This design was run with a modified .lib file in place of the original IHP SG13G2 PDK's. Gate delays, capacitances and power were changed (see the excerpt below), so these are not the results of the original IHP SG13G2. The PDK's .lef, .gds and wire RC files are unchanged.

<file path="config.mk">
export PLATFORM = ihp-sg13g2
export DESIGN_NAME = imem_multiport
export DESIGN_NICKNAME = d
export VERILOG_FILES = /design/src/rtl/imem_multiport.sv
export SDC_FILE = /design/constraint.sdc
export NUM_CORES = 1
export LEC_CHECK = 0
export BUFFER_PORTS_ARGS = -buffer_cell sg13g2_buf_2
export CAP_MARGIN = 40
export CELL_PAD_IN_SITES_DETAIL_PLACEMENT = 0
export CELL_PAD_IN_SITES_GLOBAL_PLACEMENT = 1
export CORE_ASPECT_RATIO = 0.8
export CORE_MARGIN = 17
export CORE_UTILIZATION = 52
export DETAILED_ROUTE_END_ITERATION = 12
export HOLD_SLACK_MARGIN = 0.08
export LIB_FILES = /design/modified/sg13g2_stdcell_typ_1p20V_25C.lib
export PLACE_DENSITY_LB_ADDON = 0.1
export SLEW_MARGIN = 15
export SYNTH_ARGS = -nofsm -noshare
export SYNTH_HDL_FRONTEND = slang
export SYNTH_SLANG_ARGS = --single-unit
</file>
<file path="constraint.sdc">
create_clock -name clk -period 2.7 [get_ports clk]
set_clock_uncertainty 0.1 [all_clocks]
set_input_delay 0.27 -clock clk [delete_from_list [all_inputs] [get_ports clk]]
set_output_delay 0.27 -clock clk [all_outputs]
set_load 0.05 [all_outputs]
</file>
<file path="src/rtl/imem_multiport.sv">
`default_nettype none
// ============================================================================
// Module   : imem_multiport
// Purpose  : Multi-slot instruction memory. Each request returns FETCH_WIDTH
//            consecutive words through a single-entry valid/ready response
//            register, with alignment/range checks, a program-load write
//            port and a flush input from the fetch redirect logic.
// Revision : 1.0  initial release
// ============================================================================
module imem_multiport #(
  parameter int IMEM_SIZE     = 16,
  parameter int IMEM_WORDSIZE = 32,
  parameter int FETCH_WIDTH   = 2
) (
  input  logic                                 clk,
  input  logic                                 rst,
  input  logic                                 req_valid,
  output logic                                 req_ready,
  input  logic [31:0]                          req_addr,
  output logic                                 rsp_valid,
  input  logic                                 rsp_ready,
  output logic [31:0]                          rsp_addr,
  output logic [FETCH_WIDTH*IMEM_WORDSIZE-1:0] rsp_instr,
  output logic [FETCH_WIDTH-1:0]               rsp_slot_valid,
  output logic                                 rsp_fault,
  input  logic                                 flush,
  input  logic                                 wr_en,
  input  logic [31:0]                          wr_addr,
  input  logic [IMEM_WORDSIZE-1:0]             wr_data
);

  localparam int          c_aw   = (IMEM_SIZE > 1) ? $clog2(IMEM_SIZE) : 1;
  localparam logic [31:0] c_size = 32'(IMEM_SIZE);

  logic [IMEM_WORDSIZE-1:0] r_mem [IMEM_SIZE];

  logic [31:0]                          w_base;
  logic                                 w_fault;
  logic [FETCH_WIDTH-1:0]               w_slot_vld;
  logic [FETCH_WIDTH*IMEM_WORDSIZE-1:0] w_slot_data;
  logic [31:0]                          w_wr_idx;
  logic                                 w_wr_ok;
  logic                                 w_accept;

  logic                                 r_rsp_valid;
  logic [31:0]                          r_rsp_addr;
  logic [FETCH_WIDTH*IMEM_WORDSIZE-1:0] r_rsp_instr;
  logic [FETCH_WIDTH-1:0]               r_rsp_slot_valid;
  logic                                 r_rsp_fault;

  // Word index of slot 0; a fault suppresses every slot.
  assign w_base  = {2'b00, req_addr[31:2]};
  assign w_fault = (req_addr[1:0] != 2'b00) || (w_base >= c_size);

  // Per-slot range check and read; slots past the end read as zero (no wrap).
  for (genvar gi = 0; gi < FETCH_WIDTH; gi++) begin : g_slot
    logic [31:0] w_idx;
    assign w_idx          = w_base + 32'(gi);
    assign w_slot_vld[gi] = !w_fault && (w_idx < c_size);
    assign w_slot_data[gi*IMEM_WORDSIZE +: IMEM_WORDSIZE] =
      w_slot_vld[gi] ? r_mem[w_idx[c_aw-1:0]] : '0;
  end

  // Load port accepts only aligned, in-range word addresses.
  assign w_wr_idx = {2'b00, wr_addr[31:2]};
  assign w_wr_ok  = wr_en && (wr_addr[1:0] == 2'b00) && (w_wr_idx < c_size);

  // Memory array: not reset; writes land after the read data is captured.
  always_ff @(posedge clk) begin
    if (w_wr_ok) begin
      r_mem[w_wr_idx[c_aw-1:0]] <= wr_data;
    end
  end

  assign req_ready = !flush && (!r_rsp_valid || rsp_ready);
  assign w_accept  = req_valid && req_ready;

  // Single-entry response register: reset > accept > flush/consume > hold.
  always_ff @(posedge clk) begin
    if (rst) begin
      r_rsp_valid      <= 1'b0;
      r_rsp_addr       <= '0;
      r_rsp_instr      <= '0;
      r_rsp_slot_valid <= '0;
      r_rsp_fault      <= 1'b0;
    end else if (w_accept) begin
      r_rsp_valid      <= 1'b1;
      r_rsp_addr       <= req_addr;
      r_rsp_instr      <= w_slot_data;
      r_rsp_slot_valid <= w_slot_vld;
      r_rsp_fault      <= w_fault;
    end else if (flush || (r_rsp_valid && rsp_ready)) begin
      r_rsp_valid      <= 1'b0;
    end
  end

  assign rsp_valid      = r_rsp_valid;
  assign rsp_addr       = r_rsp_addr;
  assign rsp_instr      = r_rsp_instr;
  assign rsp_slot_valid = r_rsp_slot_valid;
  assign rsp_fault      = r_rsp_fault;

endmodule
`default_nettype wire

</file>
<file path="ihp-sg13g2_excerpts/config.mk">
# Excerpt of ihp-sg13g2/config.mk
# The design's config.mk overrides what is set with ?=.
export DONT_USE_CELLS += \
sg13g2_lgcp_1 \
sg13g2_sighold \
sg13g2_slgcp_1 \
sg13g2_dfrbp_2
export MIN_ROUTING_LAYER    ?= Metal2
export MAX_ROUTING_LAYER    ?= Metal5
</file>
<file path="ihp-sg13g2_excerpts/tech.lef">
# Excerpt of ihp-sg13g2/lef/sg13g2_tech.lef
LAYER Metal1
  TYPE ROUTING ;
  DIRECTION HORIZONTAL ;
  PITCH 0.42 ;
  WIDTH 0.16 ;
END Metal1
LAYER Metal2
  TYPE ROUTING ;
  DIRECTION VERTICAL ;
  PITCH 0.48 ;
  WIDTH 0.20 ;
END Metal2
LAYER Metal3
  TYPE ROUTING ;
  DIRECTION HORIZONTAL ;
  PITCH 0.42 ;
  WIDTH 0.20 ;
END Metal3
LAYER Metal4
  TYPE ROUTING ;
  DIRECTION VERTICAL ;
  PITCH 0.48 ;
  WIDTH 0.20 ;
END Metal4
LAYER Metal5
  TYPE ROUTING ;
  DIRECTION HORIZONTAL ;
  PITCH 0.42 ;
  WIDTH 0.20 ;
END Metal5
# Excerpt of ihp-sg13g2/lef/sg13g2_stdcell.lef
SITE CoreSite
  CLASS CORE ;
  SIZE 0.48 BY 3.78 ;
END CoreSite
</file>
<file path="ihp-sg13g2_excerpts/setRC.tcl">
# Excerpt of ihp-sg13g2/setRC.tcl
# kohm/um and pF/um, for estimates until the routed wires are extracted.
set_layer_rc -layer Metal2 -resistance 2.53519E-03 -capacitance 1.69121E-04
set_layer_rc -layer Metal3 -resistance 1.54329E-03 -capacitance 1.82832E-04
set_layer_rc -layer Metal4 -resistance 6.31424E-04 -capacitance 1.66454E-04
set_layer_rc -layer Metal5 -resistance 6.84051E-04 -capacitance 8.57431E-05
set_wire_rc -signal -resistance 2.07259E-03 -capacitance 1.73072E-04
set_wire_rc -clock -resistance 2.48603E-03 -capacitance 1.44812E-04
</file>
<file path="ihp-sg13g2_excerpts/modified/cells.lib">
/* modified .lib: these are not the original PDK's values */
/* An excerpt, not the whole library; the values are the modified ones that the flow read. Cells:
   for some kinds of gate, the type with the most total area after synthesis. It also covers part of
   the worst setup path after layout. Delay tables are given for some arcs of that path, cut to the
   rows and columns near its slews and loads. Of an arc's conditions, only those that set its delay
   on the path are kept. Further tables are examples, with their first few index points only.
   Everything else is left out. */
/* /design/modified/sg13g2_stdcell_typ_1p20V_25C.lib (modified) */
library (sg13g2_stdcell_typ_1p20V_25C) {
  delay_model : table_lookup;
  capacitive_load_unit (1,pf);
  leakage_power_unit : "1pW";
  time_unit : "1ns";
  voltage_unit : "1V";
  nom_voltage : 1.2;
  power_lut_template (POWER_7x7ds1) {
    variable_1 : input_transition_time;
    variable_2 : total_output_net_capacitance;
  }
  lu_table_template (TIMING_DELAY_7x7ds1) {
    variable_1 : input_net_transition;
    variable_2 : total_output_net_capacitance;
  }
  power_lut_template (passive_POWER_7x1ds1) {
    variable_1 : input_transition_time;
  }
  cell (sg13g2_a22oi_1) {
    area : 10.8486;
    cell_leakage_power : 211.075;
    pin (Y) {
      direction : "output";
      function : "!((A1*A2)+(B1*B2))";
      max_capacitance : 0.3;
      timing () {
        related_pin : "B1";
        timing_sense : negative_unate;
        timing_type : combinational;
        when : "(A1 * !A2)";
        cell_fall (TIMING_DELAY_7x7ds1) {
          index_1 ("0.0186, 0.0966, 0.174");
          index_2 ("0.001, 0.0234");
          values ( \
            "0.04479, 0.151076", \
            "0.0741842, 0.193544", \
            "0.0920545, 0.229546" \
          );
        }
      }
    }
    pin (A1) {
      direction : "input";
      capacitance : 0.00375537;
    }
    pin (A2) {
      direction : "input";
      capacitance : 0.00374578;
    }
    pin (B1) {
      direction : "input";
      capacitance : 0.00367582;
    }
    pin (B2) {
      direction : "input";
      capacitance : 0.00364862;
    }
  }
  cell (sg13g2_and2_1) {
    area : 9.072;
    cell_leakage_power : 333.016;
    pin (X) {
      direction : "output";
      function : "(A*B)";
      max_capacitance : 0.3;
      timing () {
        related_pin : "A";
        timing_sense : positive_unate;
        timing_type : combinational;
        cell_rise (TIMING_DELAY_7x7ds1) {
          index_1 ("0.0186, 0.0966, 0.174");
          index_2 ("0.001, 0.0234");
          values ( \
            "0.103424, 0.210728", \
            "0.15364, 0.262462", \
            "0.186593, 0.296704" \
          );
        }
      }
    }
    pin (A) {
      direction : "input";
      capacitance : 0.0030765;
    }
    pin (B) {
      direction : "input";
      capacitance : 0.00306871;
    }
  }
  cell (sg13g2_buf_1) {
    area : 7.2576;
    cell_leakage_power : 174.301;
    pin (X) {
      direction : "output";
      function : "A";
      max_capacitance : 0.3;
      timing () {
        related_pin : "A";
        timing_sense : positive_unate;
        timing_type : combinational;
        cell_rise (TIMING_DELAY_7x7ds1) {
          index_1 ("0.174, 0.3294, 0.6408");
          index_2 ("0.0234, 0.039");
          values ( \
            "0.220305, 0.276502", \
            "0.261488, 0.31758", \
            "0.32122, 0.376831" \
          );
        }
      }
    }
    pin (A) {
      direction : "input";
      capacitance : 0.00248973;
    }
  }
  cell (sg13g2_buf_4) {
    area : 14.5152;
    pin (X) {
      direction : "output";
      function : "A";
      max_capacitance : 1.2;
      timing () {
        related_pin : "A";
        timing_sense : positive_unate;
        timing_type : combinational;
        cell_fall (TIMING_DELAY_7x7ds1) {
          index_1 ("0.0186, 0.0966, 0.174, 0.3294");
          index_2 ("0.001, 0.0936");
          values ( \
            "0.0805535, 0.163373", \
            "0.1288, 0.212921", \
            "0.160637, 0.247449", \
            "0.205941, 0.299001" \
          );
        }
      }
    }
    pin (A) {
      direction : "input";
      capacitance : 0.00407237;
    }
  }
  cell (sg13g2_dfrbpq_1) {
    area : 48.9888;
    cell_leakage_power : 1199.71;
    pin (Q) {
      direction : "output";
      function : "IQ";
      max_capacitance : 0.3;
      timing () {
        related_pin : "CLK";
        timing_sense : non_unate;
        timing_type : rising_edge;
        cell_rise (TIMING_DELAY_7x7ds1) {
          index_1 ("0.0186, 0.0966, 0.174");
          index_2 ("0.001, 0.0234, 0.039");
          values ( \
            "0.167254, 0.237065, 0.283413", \
            "0.207455, 0.277881, 0.324353", \
            "0.234921, 0.305218, 0.351678" \
          );
        }
      }
    }
    pin (CLK) {
      direction : "input";
      capacitance : 0.0026035;
      internal_power () {
        rise_power (passive_POWER_7x1ds1) {
          index_1 ("0.0186, 0.0966");
          values ( \
            "0.012041, 0.0116199" \
          );
        }
      }
    }
    pin (D) {
      direction : "input";
      capacitance : 0.00133444;
    }
    pin (RESET_B) {
      direction : "input";
      capacitance : 0.00478146;
    }
    ff (IQ,IQN) {
      clear : "RESET_B'";
      clocked_on : "CLK";
      next_state : "D";
    }
  }
  cell (sg13g2_inv_1) {
    area : 5.4432;
    cell_leakage_power : 154.988;
    pin (Y) {
      direction : "output";
      function : "!(A)";
      max_capacitance : 0.3;
      timing () {
        related_pin : "A";
        timing_sense : negative_unate;
        timing_type : combinational;
        cell_rise (TIMING_DELAY_7x7ds1) {
          index_1 ("0.0186, 0.0966, 0.174");
          index_2 ("0.001, 0.0234");
          values ( \
            "0.0331092, 0.136684", \
            "0.0641318, 0.20508", \
            "0.0796295, 0.259258" \
          );
        }
      }
    }
    pin (A) {
      direction : "input";
      capacitance : 0.00352696;
    }
  }
  cell (sg13g2_mux2_1) {
    area : 18.144;
    cell_leakage_power : 315.314;
    pin (X) {
      direction : "output";
      function : "(!S*A0)+(S*A1)";
      max_capacitance : 0.3;
      timing () {
        related_pin : "A0";
        timing_sense : positive_unate;
        timing_type : combinational;
        cell_rise (TIMING_DELAY_7x7ds1) {
          index_1 ("0.0186, 0.0966, 0.174");
          index_2 ("0.001, 0.0234, 0.039");
          values ( \
            "0.0940926, 0.1782, 0.231068", \
            "0.136389, 0.220893, 0.273875", \
            "0.165171, 0.250739, 0.303891" \
          );
        }
      }
      internal_power () {
        related_pin : "S";
        rise_power (POWER_7x7ds1) {
          index_1 ("0.0186, 0.0966, 0.174");
          index_2 ("0.001, 0.0234, 0.039");
          values ( \
            "0.00717065, 0.00747132, 0.00749305", \
            "0.00709849, 0.00738392, 0.00743005", \
            "0.00707384, 0.00730334, 0.007352" \
          );
        }
      }
    }
    pin (A0) {
      direction : "input";
      capacitance : 0.00330885;
    }
    pin (A1) {
      direction : "input";
      capacitance : 0.00343269;
    }
    pin (S) {
      direction : "input";
      capacitance : 0.00600987;
    }
  }
  cell (sg13g2_nand2_1) {
    area : 7.2576;
    cell_leakage_power : 98.3072;
    pin (Y) {
      direction : "output";
      function : "!(A*B)";
      max_capacitance : 0.3;
      internal_power () {
        related_pin : "B";
        rise_power (POWER_7x7ds1) {
          index_1 ("0.0186, 0.0966");
          index_2 ("0.001, 0.0234");
          values ( \
            "0.00272377, 0.00292979", \
            "0.00251076, 0.00273971" \
          );
        }
      }
    }
    pin (A) {
      direction : "input";
      capacitance : 0.00265506;
    }
    pin (B) {
      direction : "input";
      capacitance : 0.00273987;
    }
  }
  cell (sg13g2_nand4_1) {
    area : 10.8864;
    pin (Y) {
      direction : "output";
      function : "!(A*B*C*D)";
      max_capacitance : 0.3;
      timing () {
        related_pin : "B";
        timing_sense : negative_unate;
        timing_type : combinational;
        cell_fall (TIMING_DELAY_7x7ds1) {
          index_1 ("0.174, 0.3294");
          index_2 ("0.001, 0.0234, 0.039");
          values ( \
            "0.124779, 0.336523, 0.470268", \
            "0.153541, 0.396174, 0.535502" \
          );
        }
      }
    }
    pin (A) {
      direction : "input";
      capacitance : 0.00264135;
    }
    pin (B) {
      direction : "input";
      capacitance : 0.00276951;
    }
    pin (C) {
      direction : "input";
      capacitance : 0.00278674;
    }
    pin (D) {
      direction : "input";
      capacitance : 0.00275939;
    }
  }
  cell (sg13g2_nor2_1) {
    area : 7.2576;
    cell_leakage_power : 96.1913;
    pin (Y) {
      direction : "output";
      function : "!(A+B)";
      max_capacitance : 0.3;
    }
    pin (A) {
      direction : "input";
      capacitance : 0.00273661;
    }
    pin (B) {
      direction : "input";
      capacitance : 0.00262715;
    }
  }
  cell (sg13g2_nor4_1) {
    area : 10.8864;
    pin (Y) {
      direction : "output";
      function : "!(A+B+C+D)";
      max_capacitance : 0.3;
      timing () {
        related_pin : "A";
        timing_sense : negative_unate;
        timing_type : combinational;
        cell_rise (TIMING_DELAY_7x7ds1) {
          index_1 ("0.0186, 0.0966, 0.174");
          index_2 ("0.001, 0.0234");
          values ( \
            "0.11587, 0.382602", \
            "0.141161, 0.408673", \
            "0.158012, 0.427982" \
          );
        }
      }
    }
    pin (A) {
      direction : "input";
      capacitance : 0.00268807;
    }
    pin (B) {
      direction : "input";
      capacitance : 0.0027027;
    }
    pin (C) {
      direction : "input";
      capacitance : 0.0026751;
    }
    pin (D) {
      direction : "input";
      capacitance : 0.00254933;
    }
  }
  cell (sg13g2_o21ai_1) {
    area : 9.072;
    cell_leakage_power : 150.702;
    pin (Y) {
      direction : "output";
      function : "!((A1+A2)*B1)";
      max_capacitance : 0.3;
      timing () {
        related_pin : "A1";
        timing_sense : negative_unate;
        timing_type : combinational;
        cell_rise (TIMING_DELAY_7x7ds1) {
          index_1 ("0.0186, 0.0966");
          index_2 ("0.001, 0.0234");
          values ( \
            "0.0875624, 0.292951", \
            "0.124906, 0.335402" \
          );
        }
      }
    }
    pin (A1) {
      direction : "input";
      capacitance : 0.00357384;
    }
    pin (A2) {
      direction : "input";
      capacitance : 0.00354104;
    }
    pin (B1) {
      direction : "input";
      capacitance : 0.00340221;
    }
  }
  cell (sg13g2_or3_1) {
    area : 12.7008;
    cell_leakage_power : 160.938;
    pin (X) {
      direction : "output";
      function : "(A+B+C)";
      max_capacitance : 0.3;
    }
    pin (A) {
      direction : "input";
      capacitance : 0.00272394;
    }
    pin (B) {
      direction : "input";
      capacitance : 0.00265401;
    }
    pin (C) {
      direction : "input";
      capacitance : 0.00252323;
    }
  }
  cell (sg13g2_or4_1) {
    area : 14.5152;
    pin (X) {
      direction : "output";
      function : "(A+B+C+D)";
      max_capacitance : 0.3;
      timing () {
        related_pin : "B";
        timing_sense : positive_unate;
        timing_type : combinational;
        cell_fall (TIMING_DELAY_7x7ds1) {
          index_1 ("0.0186, 0.0966, 0.174");
          index_2 ("0.001, 0.0234");
          values ( \
            "0.224843, 0.33264", \
            "0.257735, 0.365727", \
            "0.282295, 0.391043" \
          );
        }
      }
    }
    pin (A) {
      direction : "input";
      capacitance : 0.00271724;
    }
    pin (B) {
      direction : "input";
      capacitance : 0.00262201;
    }
    pin (C) {
      direction : "input";
      capacitance : 0.00258761;
    }
    pin (D) {
      direction : "input";
      capacitance : 0.0025014;
    }
  }
  cell (sg13g2_tiehi) {
    area : 7.2576;
    cell_leakage_power : 77.8086;
    pin (L_HI) {
      direction : "output";
      function : "1";
    }
  }
  cell (sg13g2_xnor2_1) {
    area : 14.5152;
    cell_leakage_power : 428.487;
    pin (Y) {
      direction : "output";
      function : "!(A^B)";
      max_capacitance : 0.3;
      timing () {
        related_pin : "A";
        timing_sense : non_unate;
        timing_type : combinational;
        cell_rise (TIMING_DELAY_7x7ds1) {
          index_1 ("0.0186, 0.0966, 0.174");
          index_2 ("0.001, 0.0234, 0.039");
          values ( \
            "0.0636434, 0.218106, 0.323326", \
            "0.0958672, 0.255742, 0.361388", \
            "0.115885, 0.288249, 0.394808" \
          );
        }
      }
    }
    pin (A) {
      direction : "input";
      capacitance : 0.00725211;
    }
    pin (B) {
      direction : "input";
      capacitance : 0.00656392;
    }
  }
}
</file>
Results with the modified .lib:
### The excerpt's cells in the synthesized netlist

Instances and area
* dfrbpq_1: number 612, area of all instances 29981.1 um2
* mux2_1: number 570, area of all instances 10342.1 um2
* nand2_1: number 134, area of all instances 972.5 um2
* buf_1: number 121, area of all instances 878.2 um2
* a22oi_1: number 68, area of all instances 737.7 um2
* o21ai_1: number 73, area of all instances 662.3 um2
* buf_4: number 44, area of all instances 638.7 um2
* inv_1: number 58, area of all instances 315.7 um2
* and2_1: number 29, area of all instances 263.1 um2
* nor2_1: number 31, area of all instances 225.0 um2
* or3_1: number 8, area of all instances 101.6 um2
* nand4_1: number 8, area of all instances 87.1 um2
* nor4_1: number 8, area of all instances 87.1 um2
* or4_1: number 3, area of all instances 43.5 um2
* xnor2_1: number 2, area of all instances 29.0 um2
* tiehi: number 1, area of all instances 7.3 um2
* other types (18): number 510, area of all instances 12441.3 um2
* all cells: number 2280, area of all instances 57813.3 um2

### Slew, load and delay along the final worst setup path

Extracted parasitics: loads include the wires, and delays are computed at the effective capacitance, not at the whole load.

* kind: in2reg
* arrival at the input port: 0.2700 ns

Arc by arc
* dlygate4sd3_1: timing arc A->X, edges fall->fall, input wire delay 0.0001 ns, input slew 0.0001 ns, load capacitance 0.0070 pF, arc delay 0.4770 ns
* buf_2: timing arc A->X, edges fall->fall, input wire delay 0.0001 ns, input slew 0.0620 ns, load capacitance 0.0083 pF, arc delay 0.1175 ns
* nor4_1: timing arc A->Y, edges fall->rise, input wire delay 0.0001 ns, input slew 0.0347 ns, load capacitance 0.0094 pF, arc delay 0.2210 ns
* nand4_1: timing arc B->Y, edges rise->fall, input wire delay 0.0002 ns, input slew 0.2094 ns, load capacitance 0.0049 pF, arc delay 0.1691 ns
* buf_4: timing arc A->X, edges fall->fall, input wire delay 0.0000 ns, input slew 0.1190 ns, load capacitance 0.0207 pF, arc delay 0.1559 ns
* or4_1: timing arc B->X, edges fall->fall, input wire delay 0.0006 ns, input slew 0.0427 ns, load capacitance 0.0200 pF, arc delay 0.3262 ns
* nor3_1: timing arc C->Y, edges fall->rise, input wire delay 0.0004 ns, input slew 0.1240 ns, load capacitance 0.0160 pF, arc delay 0.2270 ns
* buf_1: timing arc A->X, edges rise->rise, input wire delay 0.0001 ns, input slew 0.2365 ns, load capacitance 0.0352 pF, arc delay 0.2786 ns
* buf_4: timing arc A->X, edges rise->rise, input wire delay 0.0010 ns, input slew 0.1930 ns, load capacitance 0.0978 pF, arc delay 0.2957 ns
* a22oi_1: timing arc B1->Y, edges rise->fall, input wire delay 0.0026 ns, input slew 0.1423 ns, load capacitance 0.0076 pF, arc delay 0.1229 ns
* inv_1: timing arc A->Y, edges fall->rise, input wire delay 0.0001 ns, input slew 0.1468 ns, load capacitance 0.0044 pF, arc delay 0.0995 ns

* arrival: 2.7658 ns
* required time: 2.9254 ns
* path slack: 0.1596 ns

Results with the modified .lib:
==> metrics <==
remaining global-route overflow 0; Setup CP Type primary input to flip-flop; Final Cell Area around 70000 um^2; Final Hold Viols 0; max-fanout violation count 1; Buf/Inv on CP 6; die height approximately 330 um; Sw Ratio 0.1524; clock net sink count 612; drt wl/cell 36.96 um; Die X 406.8 um; IO Count 203; vias in the first global route around 23000; syn avg cell area 25.36 um^2; post-route ant nets 0; CTS tree done; cts bufs inserted between 90 and 100; drt pass-1 iters 5; Post-Syn Instances 2280; RSZ-0062 raised after global routing false; Pint 18.83 mW; Clock Pin Slew Worst Setup and Hold Paths about 30 ps; initial drt markers 1028; Final Setup Violations 0; Multi-input gate area between 20000 and 25000 um^2; dpl hpwl approximately 93000 um; Sequential cell area 29980 um^2; Setup crit start kind primary input; Pins Over Slew Limit 0; kind of end point of the critical path flip-flop; gpl congestion 0.5274; Max-cap violations 0; htree depth 4; via count 21137; Synth warnings 1; CP cell instances dlygate4sd3_1 > buf_2 > nor4_1 > nand4_1 > buf_4 > or4_1 > nor3_1 > buf_1 > buf_4 > a22oi_1 > inv_1; fill count 5053; row cnt 78; final wirelength 124100 um; DR WL Metal3 55660 um; final clock period utilization by the worst path 0.9409; crit path DAT 2770 ps; wl on Metal2 ~66000 um; VDD IR max 0.008987 V; Worst-Margin Slew 662.6 ps; Slew headroom 0.7358; share of layout cells above drive strength 1 0.1301; first-pass GRT wire length 182100 um; die area 135200 um^2; Pleak 4337 nW; diode count 0; Psw 3.387 mW; Max FO, Critical Path 8; GRT Total Usage 0.1171; Clock power frac 0.346; Critical-path top delay cell dlygate4sd3_1; register bit count reported by yosys just over 600; Residual DRC 0; Worst Hold Class primary input to flip-flop; Combinational Power Share 0.051; nets 3458; Placeable Area 109800 um^2; wire length on Metal4 between 2000 and 3000 um; synthesis-to-layout area growth 20.84%; Clock Path Buffers 3; Seq pwr share 0.603; most frequent cells in the layout dfrbpq_1, tiehi, mux2_1, buf_2, mux4_1; CP dominant cell by count buf_4; IO Port Bufs 202; largest net degree at the start of global routing 17; Placed Area 64440 um^2; post-synth cell types 34; cell family with most CP delay buffers and inverters; Root Driver buf_16; violated checks max-fanout violations; CP peak stage delay 480 ps; Pwr Density 318.1 nW/um^2; synthesized area ~58000 um^2; tap cell count 0; setup tns final 0 ps; effective utilization at floorplan 0.5265; Worst EP required 2930 ps; minimum clock period 2540 ps; vias per inst 6.295; antenna violations before repair 0; ys flop type dfrbpq_1; clock latency on the worst-skew pair between 400 and 500 ps; FMAX 393.6 MHz; status complete, but fails checks; post-synthesis sequential area ratio 0.5186
worst min-delay path, stage by stage:
cell and delay [ps]:
buf_2 80, buf_1 180, mux2_1 180
sequential cells by signal (all words and copies together) (netlist names):
signal and cells:
rsp_addr 32, rsp_valid 1, r_mem 512, rsp_fault 1
rsp_slot_valid 2, rsp_instr 64
through the flow:
step / cells / hold slack, ps / setup WS, ps / total power [mW] / utilization
5_1_grt: 3358 / 135.1 / 37.58 / 22.67 / 0.6362
3_3_place_gp: 3199 / 211.6 / 139.9 / 14.58 / 0.5868
4_1_cts: 3357 / 104.0 / 112.1 / 22.23 / 0.6360
6_report: 3358 / 182.9 / 159.6 / 22.22 / 0.6362
3_5_place_dp: 3199 / 216.6 / 94.68 / 14.59 / 0.5868
2_1_floorplan: 2891 / 231.1 / 550.0 / 14.33 / -
path summary, 6_finish.rpt:
kind	from	endpoint	slack [ps]	depth (start not counted)
min	wr_data[1]	r_mem[6][1]	180	3
max	req_addr[16]	rsp_instr[57]	160	11
min reg2reg	rsp_instr[52]	rsp_instr[52]	220	2
max reg2reg	rsp_valid	rsp_instr[57]	250	7
power groups by stage:
stage | clock, mW | combinational [mW] | sequential, mW
after floorplan | 0 | 0.764 | 13.6
after global placement | 0 | 1.05 | 13.5
after detailed placement | 0 | 1.06 | 13.5
after CTS | 7.73 | 1.11 | 13.4
after global routing | 8.08 | 1.20 | 13.4
final | 7.70 | 1.13 | 13.4
layout make-up:
cell class                      count  share of cell area
Clock buffer                       98             0.06332
Inverter                           60            0.004727
Multi-Input combinational cell   1346              0.3512
Sequential cell                   612              0.4291
Tie cell                          612             0.06358
Timing Repair Buffer              630             0.08804
per-layer routing:
metal,vias to the layer above,share of wire,global-route usage
Metal1,10732,-,-
Metal2,10089,0.53,0.2820
Metal3,316,0.45,0.1919
Metal4,0,0.021,0.002765
Metal5,-,0,0
cells in the mapped netlist (3+ instances only):
library cell | count | area, um^2
a21o_1 | 4 | 50.80
a21oi_1 | 68 | 616.9
a221oi_1 | 8 | 116.1
a22oi_1 | 68 | 737.7
and2_1 | 29 | 263.1
buf_1 | 121 | 878.2
buf_16 | 3 | 136.1
buf_2 | 61 | 553.4
buf_4 | 44 | 638.7
buf_8 | 32 | 754.8
dfrbpq_1 | 612 | 29980
inv_1 | 58 | 315.7
mux2_1 | 570 | 10340
mux4_1 | 245 | 9335
nand2_1 | 134 | 972.5
nand2b_1 | 25 | 226.8
nand3_1 | 19 | 172.4
nand3b_1 | 5 | 63.50
nand4_1 | 8 | 87.09
nor2_1 | 31 | 225.0
nor2b_1 | 10 | 90.72
nor3_1 | 16 | 145.2
nor4_1 | 8 | 87.09
nor4_2 | 3 | 65.32
o21ai_1 | 73 | 662.3
or2_1 | 5 | 45.36
or3_1 | 8 | 101.6
or4_1 | 3 | 43.55
logic make-up (layout without fill, tap and decap cells):
logic type,after synthesis,in the layout,synth area share
other,1,612,0.0001255
flip-flops,612,612,0.5186
multiplexers,815,815,0.3404
AND/OR/NAND/NOR,308,308,0.04573
XOR/XNOR,2,2,0.0005021
buffers and inverters,321,788,0.05693
AO/OA/AOI/OAI,221,221,0.03777
repair_timing:
item                       CTS  global route
resized for setup            0             1
hold endpoints to repair    92             0
hold buffers                60             0
setup buffers                0             1
setup endpoints to repair    0            12
(Power assumes the default switching activity.)
